## src/rtl/lut_ram_wr_sched_pkg.sv

```systemverilog
// Shared types and constants for the LUT RAM write-port scheduler.
package lut_ram_pkg;

    localparam int NUM_REQ = 2;

    typedef enum logic {
        INIT = 1'b0,
        RUN  = 1'b1
    } sched_state_e;

    typedef logic req_idx_t;

    // One-hot grant vector for a requester index.
    function automatic logic [NUM_REQ-1:0] idx_to_onehot(req_idx_t idx);
        return idx ? 2'b10 : 2'b01;
    endfunction

endpackage

```

## src/rtl/lut_ram_wr_sched_if.sv

```systemverilog
// Requester-side bus of the LUT RAM write scheduler (two update agents).
//
// Handshake: requester r raises req_valid[r] with req_addr[r]/req_data[r] and
// holds all three stable until it sees req_ready[r]. The write completes at the
// posedge where req_valid[r] & req_ready[r] are both high. req_ready is one-hot
// or zero and never asserted to a requester that is not valid.
interface lut_ram_wr_sched_if #(
    parameter int AW    = 8,
    parameter int WIDTH = 32
);
    import lut_ram_pkg::*;

    logic [NUM_REQ-1:0]            req_valid;
    logic [NUM_REQ-1:0][AW-1:0]    req_addr;
    logic [NUM_REQ-1:0][WIDTH-1:0] req_data;
    logic [NUM_REQ-1:0]            req_ready;

    modport master (output req_valid, req_addr, req_data, input req_ready);
    modport slave  (input req_valid, req_addr, req_data, output req_ready);

endinterface

```

## src/rtl/lut_ram_wr_sched_rr_arb2.sv

```systemverilog
// Two-way round-robin arbiter. Grant is combinational; the last winner is
// remembered only when the caller reports a completed handshake via ack.
module rr_arb2
    import lut_ram_pkg::*;
(
    input  logic               clk,
    input  logic               rst,
    input  logic [NUM_REQ-1:0] req,
    input  logic               ack,
    output logic [NUM_REQ-1:0] gnt
);

    req_idx_t last_grant;

    // Sole requester wins; on a tie the requester that did not win last time wins.
    always_comb begin
        gnt = '0;
        case (req)
            2'b01:   gnt = 2'b01;
            2'b10:   gnt = 2'b10;
            2'b11:   gnt = idx_to_onehot(req_idx_t'(~last_grant));
            default: gnt = '0;
        endcase
    end

    // Remember the winner of each completed handshake; reset favours req 0 next.
    always_ff @(posedge clk or posedge rst) begin
        if (rst) begin
            last_grant <= 1'b1;
        end else if (ack) begin
            last_grant <= req_idx_t'(gnt[1]);
        end
    end

endmodule

```

## src/rtl/lut_ram_wr_sched.sv

```systemverilog
// LUT RAM write-port scheduler: walks every entry writing INIT_VALUE after
// reset or clear, then shares the write port between two requesters with
// round-robin arbitration.
// Optional build macro LUT_RAM_WR_SCHED_STATS_EN adds saturating per-requester
// handshake counters on ports grant_cnt0/grant_cnt1.
module lut_ram_wr_sched
    import lut_ram_pkg::*;
#(
    parameter int                   LUT_WIDTH  = 32,
    parameter int                   LUT_DEPTH  = 256,
    parameter logic [LUT_WIDTH-1:0] INIT_VALUE = '0,
    localparam int                  AW         = (LUT_DEPTH > 1) ? $clog2(LUT_DEPTH) : 1
) (
    input  logic                 clk,
    input  logic                 rst,
    input  logic                 clear,
    lut_ram_wr_sched_if.slave    req_if,
    output logic                 init_done,
    output logic                 wr_en,
    output logic [AW-1:0]        wr_addr,
    output logic [LUT_WIDTH-1:0] wr_data,
    output sched_state_e         dbg_state
`ifdef LUT_RAM_WR_SCHED_STATS_EN
    ,
    output logic [31:0]          grant_cnt0,
    output logic [31:0]          grant_cnt1
`endif
);

    sched_state_e       state;
    sched_state_e       state_nxt;
    logic [AW-1:0]      init_cnt;
    logic               last_init;
    logic [NUM_REQ-1:0] arb_req;
    logic [NUM_REQ-1:0] gnt;
    logic               hs;

    assign last_init = (init_cnt == AW'(LUT_DEPTH - 1));
    assign dbg_state = state;

    // Requests are only visible to the arbiter in RUN and never in a clear cycle.
    assign arb_req = (state == RUN && !clear) ? req_if.req_valid : '0;
    assign hs      = |gnt;

    rr_arb2 u_arb (
        .clk (clk),
        .rst (rst),
        .req (arb_req),
        .ack (hs),
        .gnt (gnt)
    );

    // State register.
    always_ff @(posedge clk or posedge rst) begin
        if (rst) begin
            state <= INIT;
        end else begin
            state <= state_nxt;
        end
    end

    // Next state: leave INIT after the last entry is written; clear in RUN restarts the walk.
    always_comb begin
        state_nxt = state;
        case (state)
            INIT:    if (last_init) state_nxt = RUN;
            RUN:     if (clear)     state_nxt = INIT;
            default: state_nxt = INIT;
        endcase
    end

    // Init address counter: advances every INIT cycle, parked at 0 otherwise.
    always_ff @(posedge clk or posedge rst) begin
        if (rst) begin
            init_cnt <= '0;
        end else if (state == INIT && !last_init) begin
            init_cnt <= init_cnt + 1'b1;
        end else begin
            init_cnt <= '0;
        end
    end

    // Outputs: init write in INIT, granted requester muxed onto the port in RUN; all quiet during rst.
    always_comb begin
        wr_en            = 1'b0;
        wr_addr          = '0;
        wr_data          = '0;
        req_if.req_ready = '0;
        init_done        = 1'b0;
        if (!rst) begin
            case (state)
                INIT: begin
                    wr_en   = 1'b1;
                    wr_addr = init_cnt;
                    wr_data = INIT_VALUE;
                end
                RUN: begin
                    init_done        = 1'b1;
                    req_if.req_ready = gnt;
                    if (hs) begin
                        wr_en   = 1'b1;
                        wr_addr = req_if.req_addr[gnt[1]];
                        wr_data = req_if.req_data[gnt[1]];
                    end
                end
                default: ;
            endcase
        end
    end

`ifdef LUT_RAM_WR_SCHED_STATS_EN
    // Per-requester completed-handshake counters, saturating, zeroed by clear.
    always_ff @(posedge clk or posedge rst) begin
        if (rst) begin
            grant_cnt0 <= '0;
            grant_cnt1 <= '0;
        end else if (clear) begin
            grant_cnt0 <= '0;
            grant_cnt1 <= '0;
        end else begin
            if (gnt[0] && grant_cnt0 != 32'hFFFF_FFFF) grant_cnt0 <= grant_cnt0 + 32'd1;
            if (gnt[1] && grant_cnt1 != 32'hFFFF_FFFF) grant_cnt1 <= grant_cnt1 + 32'd1;
        end
    end
`endif

endmodule
```

## src/flat_wrapper.sv

```systemverilog
// flat-port wrapper written by rule: the top's interface ports become plain ports
module lut_ram_wr_sched_flat import lut_ram_pkg::*;
#(
    parameter int                   LUT_WIDTH  = 32,
    parameter int                   LUT_DEPTH  = 256,
    parameter logic [LUT_WIDTH-1:0] INIT_VALUE = '0,
    localparam int                  AW         = (LUT_DEPTH > 1) ? $clog2(LUT_DEPTH) : 1
)
  (clk, rst, clear, init_done, wr_en, wr_addr, wr_data, dbg_state, req_if_req_valid, req_if_req_addr, req_if_req_data, req_if_req_ready);
  lut_ram_wr_sched_if req_if_i ();
  input  logic clk;
  input  logic rst;
  input  logic clear;
  output logic init_done;
  output logic wr_en;
  output logic [AW-1:0] wr_addr;
  output logic [LUT_WIDTH-1:0] wr_data;
  output sched_state_e dbg_state;
  input wire logic [$bits(req_if_i.req_valid)-1:0] req_if_req_valid;
  input wire logic [$bits(req_if_i.req_addr)-1:0] req_if_req_addr;
  input wire logic [$bits(req_if_i.req_data)-1:0] req_if_req_data;
  output wire logic [$bits(req_if_i.req_ready)-1:0] req_if_req_ready;
  assign req_if_i.req_valid = req_if_req_valid;
  assign req_if_i.req_addr = req_if_req_addr;
  assign req_if_i.req_data = req_if_req_data;
  assign req_if_req_ready = req_if_i.req_ready;
  lut_ram_wr_sched #(.LUT_WIDTH(LUT_WIDTH), .LUT_DEPTH(LUT_DEPTH), .INIT_VALUE(INIT_VALUE)) u_core (.clk(clk), .rst(rst), .clear(clear), .req_if(req_if_i), .init_done(init_done), .wr_en(wr_en), .wr_addr(wr_addr), .wr_data(wr_data), .dbg_state(dbg_state));
endmodule
```

## config.mk

```make
export PLATFORM = ihp-sg13g2
export DESIGN_NAME = lut_ram_wr_sched_flat
export DESIGN_NICKNAME = d
export VERILOG_FILES = /design/src/rtl/lut_ram_wr_sched_pkg.sv /design/src/rtl/lut_ram_wr_sched_if.sv /design/src/rtl/lut_ram_wr_sched_rr_arb2.sv /design/src/rtl/lut_ram_wr_sched.sv /design/src/flat_wrapper.sv
export SDC_FILE = /design/constraint.sdc
export NUM_CORES = 1
export LEC_CHECK = 0
export BUFFER_PORTS_ARGS = -buffer_cell sg13g2_buf_2
export CORE_MARGIN = 20
export CORE_UTILIZATION = 25
export CTS_BUF_LIST = sg13g2_buf_2
export DETAILED_ROUTE_END_ITERATION = 16
export GPL_ROUTABILITY_DRIVEN = 1
export PLACE_DENSITY = 0.54
export SETUP_SLACK_MARGIN = 0.15
export SLEW_MARGIN = 20
export SYNTH_ARGS = -nofsm -noshare
export SYNTH_HDL_FRONTEND = slang
export SYNTH_SLANG_ARGS = --single-unit
```

## constraint.sdc

```tcl
create_clock -name clk -period 1.1 [get_ports clk]
set_input_delay 0.11 -clock clk [delete_from_list [all_inputs] [get_ports clk]]
set_output_delay 0.11 -clock clk [all_outputs]
set_load 0.05 [all_outputs]
```

==> impl_metrics.py <==
metrics = {
    "status": {
        "outcome": "complete, but fails checks",
        "violations": "negative setup slack",
    },
    "critical_path": {
        "reg2regPathDepth": 5,
        "critPathArrivalTime_ns": 1.14,
        "crit_top_cell": "buf_8",
        "timing.rr.start": "u_core.init_cnt[2]$_DFF_PP0_",
        "worstPathCellList": "nand3b_1, nor2b_2, buf_2, buf_8, buf_8, nand2_2, a21oi_2, buf_8",
        "path_class": "flop to output port",
        "setup.worst_path.end_class": "output port",
        "reg2reg_to": "u_core.init_cnt[6]$_DFF_PP0_",
        "cp-start-kind": "flop",
        "cp_slowest_cell": "dfrbpq_2",
        "crit_fanout": 7,
        "worstPathRequired_ns": 0.99,
        "r2r_slack_ns": 0.23,
        "cpPeakStageDelay_ns": 0.19,
    },
    "detailed_routing": {
        "wl_metal2_um": 5830,
        "first_pass_iters": 4,
        "dr_wl_metal4_um": 76,
        "wl_metal3_um": 3970,
        "wl_um": 9880,
        "vias": 1792,
        "drc": 0,
        "drtIter0Drc": 113,
        "wl_per_cell_um": 28.1,
        "detail-route-antenna-nets": 0,
        "vias_per_cell": 5.11,
    },
    "power_and_ir_drop": {
        "leakagePower_uw": 0.253,
        "peakVddDrop_mv": 5.01,
        "cellPowerDensity_nw_per_um2": 308,
    },
    "min_path": {
        "hold_class": "primary input to flop",
        "min_to": "u_core.u_arb.last_grant$_DFFE_PP1P_",
        "hold_depth": 4,
        "hp-start": "req_if_req_valid[0]",
    },
    "synth": {
        "yosysTopAreaCell": "nand2_1",
        "syn_nets": 269,
        "yosys_register_bits": 10,
        "synth_area_per_cell_um2": 11.6,
        "netlist_area_um2": 2130,
        "yosysUniqueCellTypes": 24,
        "synth_top_cell_area_share": 0.231,
        "yosysSeqAreaShare": 0.230,
        "ys.flop_type": "dfrbpq_1",
        "yosys_warnings": 1,
        "syn_inst": 184,
        "synth_area_leaders": "nand2_1, dfrbpq_1, a21oi_1, mux2_1, a21o_1",
    },
    "clock_network": {
        "clk_latency_ns": 0.16,
        "hold_buffers": 0,
        "tritoncts": "done",
        "root_buffer": "buf_2",
        "numCtsBuffers": 3,
        "clock_sinks": 10,
        "cts_htree_levels": 1,
        "clk_path_buf_depth": 2,
        "cts.clk_slew.worst_paths_ns": 0.05,
    },
    "floorplanning": {
        "die_y_um": 132,
        "core_um2": 8010,
        "fp.dieW_um": 132,
        "die_area_um2": 17500,
        "fp-row-count": 23,
        "tap_cells": 0,
        "start_util": 0.266,
        "io_pins": 130,
    },
    "sta": {
        "max_slew.worst_pin.slew_ns": 0.164,
        "skew_ns": 0.00280,
        "rsz0062_at_grt": "true",
        "drv_fanout": 0,
        "timing.final.crit_share": 1.14,
        "worst_slack_ns": -0.152,
        "holdWs_ns": 0.237,
        "finalSetupTns_ns": -4.40,
        "setup_viol": 42,
        "relSlewSlack": 0.935,
        "timing.final.max_slew_violations": 0,
        "finalHoldViolations": 0,
        "max_freq_mhz": 799,
        "finalCriticalPeriod_ns": 1.25,
    },
    "final_layout": {
        "multi_input_area_um2": 1830,
        "areaGrowthSynthToFinish_pct": 137,
        "finalNetCount": 437,
        "stdcell_area_um2": 5050,
        "fillCellCount": 413,
        "regArea_um2": 494,
        "drive_above_1_share": 0.712,
        "final_util": 0.631,
        "diodes": 0,
    },
    "run": {
        "drv_cap": 0,
    },
    "global_route": {
        "global_route.overflow_total": 0,
        "grt_pass1_vias": 1816,
        "grt_max_degree": 9,
        "track_usage": 0.0698,
        "grt_pass1_wl_um": 13400,
        "antenna_found_initial": 0,
    },
    "placed_design": {
        "dp_hpwl_um": 7600,
        "dpl_cell_area_um2": 3720,
        "port_buffers": 129,
        "dp_slack_ns": -0.0383,
        "gp_congestion": 0.595,
    },
}
metal layers:
metal | vias to the layer above | track usage | share of wire
Metal5 | - | 0 | 0
Metal4 | 0 | 0 | 0.0077
Metal2 | 827 | 0.180 | 0.59
Metal3 | 20 | 0.108 | 0.40
Metal1 | 945 | - | -
layout make-up:
class | count | share of cell area
Multi-Input combinational cell | 160 | 0.362
Sequential cell | 10 | 0.0977
Clock buffer | 4 | 0.00718
Inverter | 1 | 0.00108
Timing Repair Buffer | 176 | 0.532
cells by family after synthesis:
| kind of cell | share of synthesized area |
|---|---|
| flops | 0.230 |
| compound gates | 0.192 |
| simple gates | 0.382 |
| xor+xnor | 0.0476 |
| mux | 0.0680 |
| buf+inv | 0.0808 |
report_power, final:
group	switching, uW	internal, uW
Sequential	73.0	667
Clock	71.7	71.4
Combinational	308	367
Total	452	1110
metrics by stage:
stage          std cells  power (uW)
4_1_cts              347        1540
3_5_place_dp         333        1290
6_report             351        1560
3_3_place_gp         333        1280
2_1_floorplan        184        1060
5_1_grt              351        1630
worst max-delay path: cells and delay by family (launching register included):
family                 cells  cell delay, ns
DFF                        1            0.19
buffers and inverters      4            0.37
AOI/OAI and AO/OA          1            0.11
and+or+nand+nor            3            0.31
synth_stat cells, types with 2 or more instances:
master	number
a21o_1	8
a21oi_1	32
and2_1	8
buf_1	5
buf_2	4
buf_8	4
dfrbpq_1	10
mux2_1	8
nand2_1	68
nand2b_1	5
nand3_1	2
nor2_1	12
o21ai_1	2
xnor2_1	2
xor2_1	5
state kept, by name (all words and copies together), names as in the netlist:
name                     flops
u_core.u_arb.last_grant      1
u_core.init_cnt              8
u_core.dbg_state             1
how the worst max path moves through the flow:
stage                          startpoint     endpoint  slack [ns]  cells after the start
2_1_floorplan  u_core.dbg_state$_DFF_PP0_   wr_addr[2]       -0.05                      5
3_3_place_gp                        clear   wr_addr[7]       -0.01                      7
3_5_place_dp                        clear  wr_data[17]       -0.04                      8
4_1_cts        u_core.dbg_state$_DFF_PP0_   wr_addr[5]       -0.15                      6
5_1_grt        u_core.dbg_state$_DFF_PP0_  wr_data[22]       -0.23                      8
6_report       u_core.dbg_state$_DFF_PP0_  wr_data[22]       -0.15                      8
layout by cell type (no fill, tap or decap):
master    instances
nand2_1          27
buf_16            9
a21oi_2          32
or2_2             1
buf_8            55
nand3_1           2
buf_1            20
buf_4             1
nor2_2            2
a21o_2            8
buf_2            95
nand2_2          41
dfrbpq_2          2
nand2b_2          1
nor3_2            1
xnor2_1           2
and4_1            1
and3_1            1
nor2_1           10
nand4_1           1
and2_1            8
nand3b_1          1
xor2_1            5
nor2b_2           2
mux2_1            8
nand2b_1          4
inv_1             1
o21ai_1           2
dfrbpq_1          8
repair_timing:
action / CTS / global route
hold endpoints to repair: 0 / 0
pin swaps: 12 / 47
resized for setup: 103 / 60
setup buffers: 10 / 4
endpoints found under the setup margin: 43 / 47
Power figures use the tool's default switching activity.
